<file path="src/rtl/minv_pkg.sv">
// Shared state encoding and width defaults for the modular-inverse host interface.
package minv_pkg;

  localparam int unsigned RES_W      = 256;
  localparam int unsigned DEF_WORD_W = 32;
  localparam int unsigned DEF_BEATS  = RES_W / DEF_WORD_W;

  typedef enum logic [2:0] {
    StIdle,
    StStart,
    StBusy,
    StCollect,
    StResp
  } minv_state_e;

endpackage

</file>
<file path="src/rtl/minv_res_asm.sv">
// Result assembly: beat counter plus indexed capture of engine beats, LS word first.
module minv_res_asm
  import minv_pkg::*;
#(
  parameter int unsigned WORD_W = DEF_WORD_W,
  parameter int unsigned BEATS  = DEF_BEATS
) (
  input  logic                     clk,
  input  logic                     rst,
  input  logic                     clr,
  input  logic                     cap,
  input  logic [WORD_W-1:0]        word,
  output logic [WORD_W*BEATS-1:0]  data,
  output logic                     last
);

  localparam int unsigned CNT_W = $clog2(BEATS) + 1;
  localparam int unsigned IDX_W = (BEATS > 1) ? $clog2(BEATS) : 1;
  localparam logic [CNT_W-1:0] CNT_FULL = CNT_W'(BEATS);
  localparam logic [CNT_W-1:0] CNT_LAST = CNT_W'(BEATS - 1);

  logic [CNT_W-1:0]             cnt_q;
  logic [BEATS-1:0][WORD_W-1:0] words_q;

  always_ff @(posedge clk or negedge rst) begin
    if (!rst) begin
      cnt_q   <= '0;
      words_q <= '0;
    end else if (clr) begin
      cnt_q   <= '0;
      words_q <= '0;
    end else if (cap && (cnt_q < CNT_FULL)) begin
      words_q[cnt_q[IDX_W-1:0]] <= word;
      cnt_q                     <= cnt_q + CNT_W'(1);
    end
  end

  assign data = words_q;
  // High while the next capture would complete the burst.
  assign last = (cnt_q == CNT_LAST);

endmodule

</file>
<file path="src/rtl/minv_host_if.sv">
// Host-side job sequencer for the inversion engine: start pulse, timeout, burst collection.
module minv_host_if
  import minv_pkg::*;
#(
  parameter int unsigned WORD_W      = DEF_WORD_W,
  parameter int unsigned BEATS       = DEF_BEATS,
  parameter int unsigned TIMEOUT_CYC = 4096
) (
  input  logic                     clk,
  input  logic                     rst,
  input  logic                     cmd_valid,
  output logic                     cmd_ready,
  output logic                     minv_en,
  input  logic                     has_done,
  output logic                     out_ready,
  input  logic                     out_valid,
  input  logic [WORD_W-1:0]        res_word,
  output logic                     rsp_valid,
  input  logic                     rsp_ready,
  output logic [WORD_W*BEATS-1:0]  rsp_data,
  output logic                     rsp_err
);

  localparam int unsigned TMO_W = $clog2(TIMEOUT_CYC) + 1;
  localparam logic [TMO_W-1:0] TMO_LAST = TMO_W'(TIMEOUT_CYC - 1);

  minv_state_e      state_q;
  logic [TMO_W-1:0] tmo_q;
  logic             asm_clr;
  logic             asm_cap;
  logic             asm_last;

  // Beats are only taken while the engine window is open.
  assign asm_cap = ((state_q == StBusy) || (state_q == StCollect)) && out_valid;
  assign asm_clr = (state_q == StStart);

  minv_res_asm #(
    .WORD_W (WORD_W),
    .BEATS  (BEATS)
  ) u_res_asm (
    .clk  (clk),
    .rst  (rst),
    .clr  (asm_clr),
    .cap  (asm_cap),
    .word (res_word),
    .data (rsp_data),
    .last (asm_last)
  );

  always_ff @(posedge clk or negedge rst) begin
    if (!rst) begin
      state_q   <= StIdle;
      tmo_q     <= '0;
      cmd_ready <= 1'b0;
      minv_en   <= 1'b0;
      out_ready <= 1'b0;
      rsp_valid <= 1'b0;
      rsp_err   <= 1'b0;
    end else begin
      cmd_ready <= 1'b0;
      minv_en   <= 1'b0;
      unique case (state_q)
        StIdle: begin
          if (cmd_valid && has_done) begin
            cmd_ready <= 1'b1;
            state_q   <= StStart;
          end
        end
        StStart: begin
          minv_en   <= 1'b1;
          tmo_q     <= '0;
          rsp_err   <= 1'b0;
          out_ready <= 1'b1;
          state_q   <= StBusy;
        end
        StBusy: begin
          if (out_valid) begin
            if (asm_last) begin
              out_ready <= 1'b0;
              rsp_valid <= 1'b1;
              state_q   <= StResp;
            end else begin
              state_q <= StCollect;
            end
          end else if (tmo_q == TMO_LAST) begin
            rsp_err   <= 1'b1;
            out_ready <= 1'b0;
            rsp_valid <= 1'b1;
            state_q   <= StResp;
          end else begin
            tmo_q <= tmo_q + TMO_W'(1);
          end
        end
        StCollect: begin
          // A gap in out_valid ends the burst early; partial data is kept.
          if (!out_valid) begin
            rsp_err   <= 1'b1;
            out_ready <= 1'b0;
            rsp_valid <= 1'b1;
            state_q   <= StResp;
          end else if (asm_last) begin
            out_ready <= 1'b0;
            rsp_valid <= 1'b1;
            state_q   <= StResp;
          end
        end
        StResp: begin
          if (rsp_ready) begin
            rsp_valid <= 1'b0;
            state_q   <= StIdle;
          end
        end
        default: state_q <= StIdle;
      endcase
    end
  end

endmodule
</file>
<file path="config.mk">
export PLATFORM = asap7
export DESIGN_NAME = minv_host_if
export DESIGN_NICKNAME = d
export VERILOG_FILES = /design/src/rtl/minv_pkg.sv /design/src/rtl/minv_res_asm.sv /design/src/rtl/minv_host_if.sv
export SDC_FILE = /design/constraint.sdc
export NUM_CORES = 1
export LEC_CHECK = 0
export BUFFER_PORTS_ARGS = -buffer_cell BUFx2_ASAP7_75t_R
export CAP_MARGIN = 20
export CORE_MARGIN = 1.5
export CORE_UTILIZATION = 55
export CORNER = BC
export CTS_BUF_LIST = BUFx8_ASAP7_75t_R
export CTS_CLUSTER_DIAMETER = 40
export CTS_CLUSTER_SIZE = 14
export DETAILED_ROUTE_END_ITERATION = 10
export GPL_ROUTABILITY_DRIVEN = 0
export PLACE_DENSITY = 0.81
export RECOVER_POWER = 50
export SLEW_MARGIN = 40
export SYNTH_ARGS = -nofsm -noshare
export SYNTH_HDL_FRONTEND = slang
export SYNTH_SLANG_ARGS = --single-unit
export TNS_END_PERCENT = 30
</file>
<file path="constraint.sdc">
# times in ps, capacitances in fF
create_clock -name clk -period 260 [get_ports clk]
set_input_delay 26 -clock clk [delete_from_list [all_inputs] [get_ports clk]]
set_output_delay 26 -clock clk [all_outputs]
set_load 1 [all_outputs]
</file>
==> qor.yml, run 1 <==
setup_path:
  cp-end-kind: "flop"
  crit_slowest_cell: "OR4x1"
  worst_path_largest_cell_delay_ps: 46
  cp_max_fo: 36
  worstSetupPathType: "flop to flop"
  crit_required_ps: 307
  cp.arrival_ps: 304
  path_buf_inv: 2
  cp_top_family: "simple AND/OR/NAND/NOR gates"
  startpoint_type: "flop"
  path_cells: "INVx2 -> OR4x1 -> OR4x2 -> BUFx3 -> NAND2x1 -> OA211x2"
  startpoint: "u_res_asm.cnt_q[3]"
  r2r_start: "u_res_asm.cnt_q[3]"
placement:
  portBuffers: 298
  dp_hpwl_um: 3310
  postPlaceCellArea_um2: 222
  place_ws_ps: 25.7
clocking:
  cts_tree: "built"
  cts-resized-gates: 0
  h-tree-depth: 1
  numCtsBuffers: 24
  clkLatencyLatePin_ps: 63
  clockBufferDepth: 3
  postCtsSetupBuffers: 0
  ctsRootBufferMaster: "BUFx8"
  clkTransAtPathRegs_ps: 15
  numClockSinks: 281
yosys:
  synthArstFlopShare_pct: 100
  synth_area_leaders: "DFFASRHQNx1 (56%), OA211x2 (16%), NAND2x1 (11%)"
  synthFlopType: "DFFASRHQNx1"
  synth_top_cell_area_share_pct: 55.7
  synth_top_cell_by_area: "DFFASRHQNx1"
  netlist_instances: 1257
  syn-cell-area_um2: 191
  ys_seq_area_share_pct: 55.7
  yosysUniqueCellTypes: 32
  avgSynthCellArea_um2: 0.152
  yosys_register_bits: 281
  ys_warn_count: 1
layout:
  stdcell_area_um2: 230
  nets: 1881
  area_growth_pct: 20.1
  num_antenna_cells: 0
  drive_gt1_share_pct: 37.3
grt:
  first_global_vias: 12700
  grt_max_degree: 60
  overflow: 0
  grt_pass1_wl_um: 7080
  grt_usage_pct: 11.8
flow_run:
  maxCapViolCount: 0
power:
  swShare_pct: 35.8
  p_per_area_nw_per_um2: 17700
  ir_drop_v: 0.00541
  p_int_w: 0.00261
  power_leakage_nw: 110
  power_frac_comb_pct: 35.4
  power.share.sequential_pct: 41.0
  clockPowerShare_pct: 23.6
  switching_power_w: 0.00146
sta:
  setup_violations: 0
  fin_skew_ps: 5.38
  slew_headroom_pct: 36.2
  tns_ps: 0
  min_period_ps: 257
  worstMarginPinSlew_ps: 204
  slew_violations: 0
  worst_slack_ps: 2.87
  post-route-period-util_pct: 98.9
  finalHoldViolations: 0
  grt_setup_unrepaired: "false"
  timing.fmax_mhz: 3890
floorplan:
  fp.dieArea_um2: 469
  io_pins: 299
  start_util_pct: 55.9
  placeableCoreArea_um2: 342
  die_x_um: 21.6
  die_y_um: 21.6
  row_count: 68
route:
  viasPerCell: 7.20
  drtPass1Iterations: 4
  drcViolationCount: 0
  drtAntennaViolNets: 0
  wl_um: 4730
  num_vias: 14200
  drt_iter0_drc: 410
  wl_per_cell_um: 2.39
worst_hold_path:
  min_from: "res_word[12]"
  min_path_type: "primary input to flop"
outcome:
  status: "complete, no violations"
==> final cells by class <==
cell class | instances | area, um2
fillers | 1671 | 112
flip-flops and latches | 281 | 107
multi-input cells | 602 | 61.6
repair buffers | 373 | 28.2
inverters | 280 | 12.3
tie cells | 281 | 12.3
clock buffers | 25 | 4.37
well taps | 136 | 3.97
clock inverters | 2 | 0.365
==> per-layer routing <==
| layer | up-vias | track usage, % | wire (um) |
|---|---|---|---|
| M1 | 4925 | - | - |
| M2 | 7724 | 27.9 | 1500 |
| M3 | 1386 | 24.2 | 2330 |
| M4 | 214 | 3.33 | 725 |
| M5 | 0 | 2.36 | 172 |
| M6 | 0 | 0 | 0 |
| M7 | - | 0 | 0 |
==> worst register-to-register path: stages (launching register included) <==
cell and delay, ps:
DFFASRHQNx1 46, INVx2 9, OR4x1 46, OR4x2 40
BUFx3 28, NAND2x1 50, OA211x2 22
==> placed cells by master (no fill, tap or decap), types with 2 or more instances in the layout <==
cell	netlist	routed
INVx2	2	2
BUFx8	0	25
AND5x1	2	2
OR2x2	4	3
DFFASRHQNx1	281	281
AO21x1	42	42
AND4x1	4	4
AND4x2	2	2
AND3x1	11	11
BUFx2	38	349
AOI211x1	2	2
OR4x1	11	6
BUFx6f	13	12
OR5x1	2	2
XNOR2x2	4	4
INVx1	277	278
OR3x2	1	3
AND2x2	7	7
OR3x1	8	6
OA211x2	257	257
OR4x2	0	5
OA21x2	2	2
TIEHIx1	1	281
NAND2x1	230	230
OAI21x1	3	3
NOR2x1	5	5
BUFx3	27	12
==> cells in the mapped netlist (2+ instances only) <==
library cell and instances:
BUFx3 27, AND3x1 11, BUFx2 38, INVx1 277
NAND2x1 230, XNOR2x2 4, AND2x2 7, OR3x1 8
AND4x2 2, OR2x2 4, AOI211x1 2, OA211x2 257
DFFASRHQNx1 281, BUFx12f 15, NOR2x1 5, AO21x1 42
AND4x1 4, OR5x1 2, BUFx6f 13, OA21x2 2
AND5x1 2, OR4x1 11, INVx2 2, OAI21x1 3
==> worst paths after layout <==
kind                                       end  slack (ps)  depth (start not counted)
setup / recovery            u_res_asm.data[51]           3                          6
hold / removal              u_res_asm.data[12]           3                          3
setup reg to reg            u_res_asm.data[51]           3                          6
hold reg to reg                      out_ready          42                          1
max in group asynchronous  u_res_asm.data[187]         167                          4
min in group asynchronous            tmo_q[11]          22                          4
==> timing repair <==
action / in CTS / in global routing
setup endpoints to repair: 0 / 0
hold buffers: 41 / 1
endpoints found under the hold margin: 298 / 2
==> registers in the layout, summed over array words and instances, names as in the netlist <==
signal,cells
cmd_ready,1
rsp_valid,1
u_res_asm.data,256
rsp_err,1
out_ready,1
state_q,3
tmo_q,13
u_res_asm.cnt_q,4
minv_en,1
==> power groups by stage <==
| stage | sequential, W | combinational, W | clock [W] |
|---|---|---|---|
| 2_1_floorplan | 0.00165 | 0.00102 | 0 |
| 3_3_place_gp | 0.00169 | 0.00140 | 0 |
| 3_5_place_dp | 0.00169 | 0.00142 | 0 |
| 4_1_cts | 0.00166 | 0.00144 | 0.000960 |
| 5_1_grt | 0.00168 | 0.00151 | 0.00100 |
| 6_report | 0.00167 | 0.00144 | 0.000960 |
==> per-stage QoR <==
step           utilization [%]  hold WS [ps]  instances  total power, W
6_report                  67.1          2.58       1980         0.00407
5_1_grt                   67.1         0.394       1980         0.00419
4_1_cts                   67.2         0.821       1979         0.00407
3_5_place_dp              65.0          36.4       1911         0.00311
3_3_place_gp              65.0          36.6       1911         0.00309
2_1_floorplan                -          9.10       1537         0.00267
==> logic make-up after synthesis <==
group | Yosys count | share of synthesized area, %
compound gates | 309 | 18.3
xor+xnor | 4 | 0.335
buf+inv | 373 | 12.2
flops | 281 | 55.7
other cells | 1 | 0.0229
simple gates | 289 | 13.5
No activity file was read; power rests on OpenSTA's default activity.
==> inputs of run 2 (changes only) <==
--- a/config.mk
+++ b/config.mk
@@ -8,14 +8,13 @@
 export BUFFER_PORTS_ARGS = -buffer_cell BUFx2_ASAP7_75t_R
 export CAP_MARGIN = 20
 export CORE_MARGIN = 1.5
-export CORE_UTILIZATION = 55
+export CORE_UTILIZATION = 25
 export CORNER = BC
 export CTS_BUF_LIST = BUFx8_ASAP7_75t_R
 export CTS_CLUSTER_DIAMETER = 40
 export CTS_CLUSTER_SIZE = 14
 export DETAILED_ROUTE_END_ITERATION = 10
 export GPL_ROUTABILITY_DRIVEN = 0
-export PLACE_DENSITY = 0.81
 export RECOVER_POWER = 50
 export SLEW_MARGIN = 40
 export SYNTH_ARGS = -nofsm -noshare
==> run 2 against run 1 <==
Effect of this change:
- core utilization decreased by 35 points
- sequential cell count unchanged
- power increased by 2.5%
- clock skew decreased by 1.4 ps
- critical path type unchanged
- critical endpoint is now u_res_asm.data[207]
- largest cell class unchanged
==> qor.yml, run 2 (synthesis gave the netlist of run 1 again) <==
outcome:
  status: "complete, no violations"  # unchanged
floorplan:
  row_count: 101  # was 68
  placeableCoreArea_um2: 752  # was 342 um2
  start_util_pct: 25.4  # was 55.9%
  die_x_um: 30.7  # was 21.6 um
  die_y_um: 30.7  # was 21.6 um
  io_pins: 299  # unchanged
  fp.dieArea_um2: 940  # was 469 um2
sta:
  worstMarginPinSlew_ps: 161  # was 204 ps
  post-route-period-util_pct: 98.3  # was 98.9%
  finalHoldViolations: 0  # unchanged
  fin_skew_ps: 3.96  # was 5.38 ps
  hold_ws_ps: 4.24  # was 2.58 ps
  tns_ps: 0  # unchanged
  slew_violations: 0  # unchanged
  grt_setup_unrepaired: "false"  # unchanged
  setup_violations: 0  # unchanged
  min_period_ps: 256  # was 257 ps
  slew_headroom_pct: 49.6  # was 36.2%
  timing.fmax_mhz: 3910  # was 3890 MHz
setup_path:
  path_common_cell: "OR4x2"
  cp.arrival_ps: 307  # was 304 ps
  worstSetupPathType: "flop to flop"  # unchanged
  startpoint_type: "flop"  # unchanged
  path_cells: "INVx3 -> OR4x2 -> BUFx3 -> OR4x2 -> BUFx6f -> NAND2x1 -> OA211x2"  # was INVx2 -> OR4x1 -> OR4x2 -> BUFx3 -> NAND2x1 -> OA211x2
  cp-end-kind: "flop"  # unchanged
  cp_max_fo: 30  # was 36
  crit_slowest_cell: "DFFASRHQNx1"  # was OR4x1
  worst_path_largest_cell_delay_ps: 49  # was 46 ps
  crit_required_ps: 312  # was 307 ps
placement:
  portBuffers: 298  # unchanged
  dp_hpwl_um: 3920  # was 3310 um
  postPlaceCellArea_um2: 228  # was 222 um2
grt:
  grt_max_degree: 63  # was 60
  grt_usage_pct: 7.07  # was 11.8%
  first_global_vias: 13300  # was 12700
  grt_pass1_wl_um: 8320  # was 7080 um
  overflow: 0  # unchanged
route:
  wl_um: 5730  # was 4730 um
  drtPass1Iterations: 3  # was 4
  drt_iter0_drc: 395  # was 410
  viasPerCell: 6.86  # was 7.20
  num_vias: 14800  # was 14200
  drcViolationCount: 0  # unchanged
  dr_wl_m4_um: 578  # was 725 um
  wl_m2_um: 2230  # was 1500 um
  wl_per_cell_um: 2.65  # was 2.39 um
  drtAntennaViolNets: 0  # unchanged
  routed-wl-m3_um: 2730  # was 2330 um
clocking:
  clockBufferDepth: 3  # unchanged
  h-tree-depth: 1  # unchanged
  clkTransAtPathRegs_ps: 14  # was 15 ps
  ctsRootBufferMaster: "BUFx8"  # unchanged
  numCtsBuffers: 24  # unchanged
  numClockSinks: 281  # unchanged
  cts_tree: "built"  # unchanged
  clkLatencyLatePin_ps: 64  # was 63 ps
layout:
  nets: 1948  # was 1881
  mostFrequentLayoutCells: "BUFx2 (399), DFFASRHQNx1 (281), TIEHIx1 (281), INVx1 (278), OA211x2 (257)"  # was BUFx2 (349), DFFASRHQNx1 (281), TIEHIx1 (281), INVx1 (278), OA211x2 (257)
  drive_gt1_share_pct: 39.6  # was 37.3%
  fillers: 3444  # was 1671
  final_common_cell: "BUFx2"  # unchanged
  multi_input_area_um2: 61.7  # was 61.6 um2
  area_growth_pct: 24.9  # was 20.1%
  num_antenna_cells: 0  # unchanged
  stdcell_area_um2: 239  # was 230 um2
  seq_area_um2: 107  # unchanged
  largest_reg_flops: 256  # unchanged
power:
  p_per_area_nw_per_um2: 17400  # was 17700 nW/um2
  ir_drop_v: 0.00497  # was 0.00541 V
  power.total_w: 0.00417  # was 0.00407 W
  power_leakage_nw: 115  # was 110 nW
flow_run:
  maxCapViolCount: 0  # unchanged
worst_hold_path:
  min_path_type: "primary input to flop"  # unchanged
## run 2: power by group
group          switching (W)  total (W)  internal (W)  leakage [nW]
clock network       0.000539   0.000979      0.000440          3.96
registers           0.000209    0.00165       0.00145          28.5
logic               0.000761    0.00153      0.000771          83.0
total                0.00151    0.00417       0.00266           115
## run 2: area by class of cell
cell class / instances / area share, %
Tie cell: 281 / 5.15
Sequential cell: 281 / 44.6
Multi-Input combinational cell: 602 / 25.8
Inverter: 280 / 5.15
Clock buffer: 25 / 1.83
Timing Repair Buffer: 440 / 14.2
Clock inverter: 2 / 0.153
Tap cell: 253 / 3.09
## run 2: worst max-delay path, delay by kind of cell (launching register included)
| family | cells | cell delay [ps] |
|---|---|---|
| AND/OR/NAND/NOR | 3 | 93 |
| flip-flops | 1 | 49 |
| buffers and inverters | 3 | 42 |
| AO/OA/AOI/OAI | 1 | 22 |
## run 2: final timing paths
kind,start,end,slack (ps),cells past startpoint
max,state_q[2],u_res_asm.data[207],4,7
max in group asynchronous,rst,u_res_asm.data[235],126,6
max reg2reg,state_q[2],u_res_asm.data[207],4,7
min in group asynchronous,rst,u_res_asm.data[81],19,4
min reg2reg,out_ready,out_ready,40,1
min,res_word[24],u_res_asm.data[88],4,3
## run 2: per-stage QoR
stage          utilization [%]  instances  setup slack (ps)
2_1_floorplan                -       1537              49.9
3_3_place_gp              30.2       2045              12.6
3_5_place_dp              30.2       2045              13.1
4_1_cts                   31.7       2158              16.4
5_1_grt                   31.7       2164              3.35
6_report                  31.7       2164              4.33
## run 2: repair_timing
| action | in CTS | in global routing |
|---|---|---|
| hold buffers | 86 | 0 |
| resized for setup | 0 | 4 |
| endpoints found under the setup margin | 0 | 7 |
| setup buffers | 0 | 4 |
| hold endpoints to repair | 299 | 0 |
## run 2: layer usage
metal | up-vias | global-route usage (%) | part of all wire, %
M3 | 1008 | 14.1 | 48
M1 | 5059 | - | -
M5 | 0 | 1.46 | 3.4
M4 | 200 | 1.94 | 10
M7 | - | 0 | 0
M6 | 0 | 0 | 0
M2 | 8580 | 17.1 | 39
==> inputs of run 3 (changes only) <==
--- a/config.mk
+++ b/config.mk
@@ -7,6 +7,7 @@
 export LEC_CHECK = 0
 export BUFFER_PORTS_ARGS = -buffer_cell BUFx2_ASAP7_75t_R
 export CAP_MARGIN = 20
+export CORE_ASPECT_RATIO = 1.2
 export CORE_MARGIN = 1.5
 export CORE_UTILIZATION = 25
 export CORNER = BC
@@ -20,4 +21,4 @@
 export SYNTH_ARGS = -nofsm -noshare
 export SYNTH_HDL_FRONTEND = slang
 export SYNTH_SLANG_ARGS = --single-unit
-export TNS_END_PERCENT = 30
+export TNS_END_PERCENT = 10
==> run 3 against run 2 <==
Effect of this change:
- die area about the same
- wire length grew 0.23%
- critical path depth fell by 1
- maximum frequency decreased by 1.6%
- cell area decreased by 0.35%
- sequential power about the same
- first-iteration DRC count shrank 22%
- worst setup slack got worse by 4.1 ps
- largest power group unchanged
- highest routed layer unchanged
==> qor.yml, run 3 (synthesis gave the netlist of run 1 again) <==
outcome:
  status: "complete, no violations"  # unchanged
layout:
  utilization_pct: 31.5  # was 31.7%
  fillers: 3551  # was 3444
  area_growth_pct: 24.4  # was 24.9%
  mostFrequentLayoutCells: "BUFx2 (386), DFFASRHQNx1 (281), TIEHIx1 (281), INVx1 (278), OA211x2 (257)"  # was BUFx2 (399), DFFASRHQNx1 (281), TIEHIx1 (281), INVx1 (278), OA211x2 (257)
  largest_reg_flops: 256  # unchanged
  num_antenna_cells: 0  # unchanged
  final_common_cell: "BUFx2"  # unchanged
  stdcell_area_um2: 238  # was 239 um2
  nets: 1933  # was 1948
  drive_gt1_share_pct: 39.0  # was 39.6%
sta:
  setup_violations: 0  # unchanged
  post-route-period-util_pct: 99.9  # was 98.3%
  min_period_ps: 260  # was 256 ps
  worstMarginPinSlew_ps: 179  # was 161 ps
  slew_headroom_pct: 44.0  # was 49.6%
  grt_setup_unrepaired: "false"  # unchanged
  tns_ps: 0  # unchanged
  timing.fmax_mhz: 3850  # was 3910 MHz
  slew_violations: 0  # unchanged
  fin_skew_ps: 5.81  # was 3.96 ps
  finalHoldViolations: 0  # unchanged
clocking:
  ctsRootBufferMaster: "BUFx8"  # unchanged
  numClockSinks: 281  # unchanged
  clockBufferDepth: 3  # unchanged
  cts_tree: "built"  # unchanged
  clkLatencyLatePin_ps: 66  # was 64 ps
  h-tree-depth: 1  # unchanged
  clkTransAtPathRegs_ps: 17  # was 14 ps
  numCtsBuffers: 24  # unchanged
route:
  drtAntennaViolNets: 0  # unchanged
  wl_per_cell_um: 2.64  # was 2.65 um
  viasPerCell: 6.72  # was 6.86
  drtPass1Iterations: 3  # unchanged
  drcViolationCount: 0  # unchanged
  routed-wl-m3_um: 2860  # was 2730 um
  num_vias: 14600  # was 14800
  dr_wl_m4_um: 553  # was 578 um
  wl_um: 5740  # was 5730 um
  drt_iter0_drc: 307  # was 395
  wl_m2_um: 2100  # was 2230 um
flow_run:
  maxCapViolCount: 0  # unchanged
power:
  p_per_area_nw_per_um2: 17400  # about the same
  ir_drop_v: 0.00381  # was 0.00497 V
  power.total_w: 0.00414  # was 0.00417 W
  power_leakage_nw: 114  # was 115 nW
grt:
  grt_pass1_wl_um: 8300  # was 8320 um
  first_global_vias: 13300  # about the same
  overflow: 0  # unchanged
  grt_max_degree: 51  # was 63
  grt_usage_pct: 7.06  # was 7.07%
floorplan:
  io_pins: 299  # unchanged
  fp.dieArea_um2: 941  # was 940 um2
  placeableCoreArea_um2: 756  # was 752 um2
  start_util_pct: 25.3  # was 25.4%
  die_y_um: 33.3  # was 30.7 um
  row_count: 111  # was 101
  die_x_um: 28.2  # was 30.7 um
placement:
  dp_hpwl_um: 4010  # was 3920 um
  postPlaceCellArea_um2: 228  # about the same
  portBuffers: 298  # unchanged
setup_path:
  cp-end-kind: "flop"  # unchanged
  crit_required_ps: 308  # was 312 ps
  cp.arrival_ps: 308  # was 307 ps
  cp_max_fo: 39  # was 30
  worstSetupPathType: "flop to flop"  # unchanged
  startpoint_type: "flop"  # unchanged
  rrSetupSlack_ps: 0.2  # was 4 ps
worst_hold_path:
  min_path_type: "primary input to flop"  # unchanged
[run 3: final timing paths]
check,startpoint,end,depth (start not counted)
max,u_res_asm.cnt_q[3],u_res_asm.data[181],6
min,res_word[12],u_res_asm.data[236],3
max reg2reg,u_res_asm.cnt_q[3],u_res_asm.data[181],6
min reg2reg,out_ready,out_ready,1
max in group asynchronous,rst,u_res_asm.data[6],4
min in group asynchronous,rst,u_res_asm.data[100],4
[run 3: repair_timing]
item                       4_1_cts  5_1_grt
hold endpoints to repair       298        1
setup endpoints to repair        0       11
setup buffers                    0        3
gates resized for setup          0        1
hold buffers                    76        1
[run 3: area by class of cell]
class / instances / area, um2 / area share, %
clock buffers: 25 / 4.37 / 1.84
inverters: 280 / 12.3 / 5.17
clock inverters: 2 / 0.365 / 0.153
flip-flops and latches: 281 / 107 / 44.8
well taps: 278 / 8.11 / 3.41
multi-input cells: 602 / 61.6 / 25.9
tie cells: 281 / 12.3 / 5.17
repair buffers: 425 / 32.4 / 13.6
[run 3: worst max-delay path, stage by stage, from the launching register on]
cell         delay (ps)
DFFASRHQNx1          46
INVx2                 9
OR4x2                42
OR4x2                45
BUFx6f               23
NAND2x1              21
OA211x2              22
[run 3: metal layers]
layer  global-route usage [%]  vias up  share of wire [%]
M4                       1.91      215                9.6
M7                          0        -                  0
M2                       15.7     8373                 37
M6                          0        0                  0
M1                          -     5029                  -
M5                       1.78        0                4.0
M3                       14.9      997                 50
[run 3: per-stage QoR]
stage,setup WS (ps),instances,hold slack [ps]
2_1_floorplan,49.9,1537,9.10
3_3_place_gp,21.3,2067,35.7
3_5_place_dp,20.2,2067,36.1
4_1_cts,15.6,2170,0.115
5_1_grt,1.17,2174,0.171
6_report,0.248,2174,4.21
[run 3: power breakdown]
group,total [W],switching (W),internal (W)
clock,0.000979,0.000538,0.000440
sequential,0.00166,0.000215,0.00145
combinational,0.00150,0.000747,0.000750
total,0.00414,0.00150,0.00264
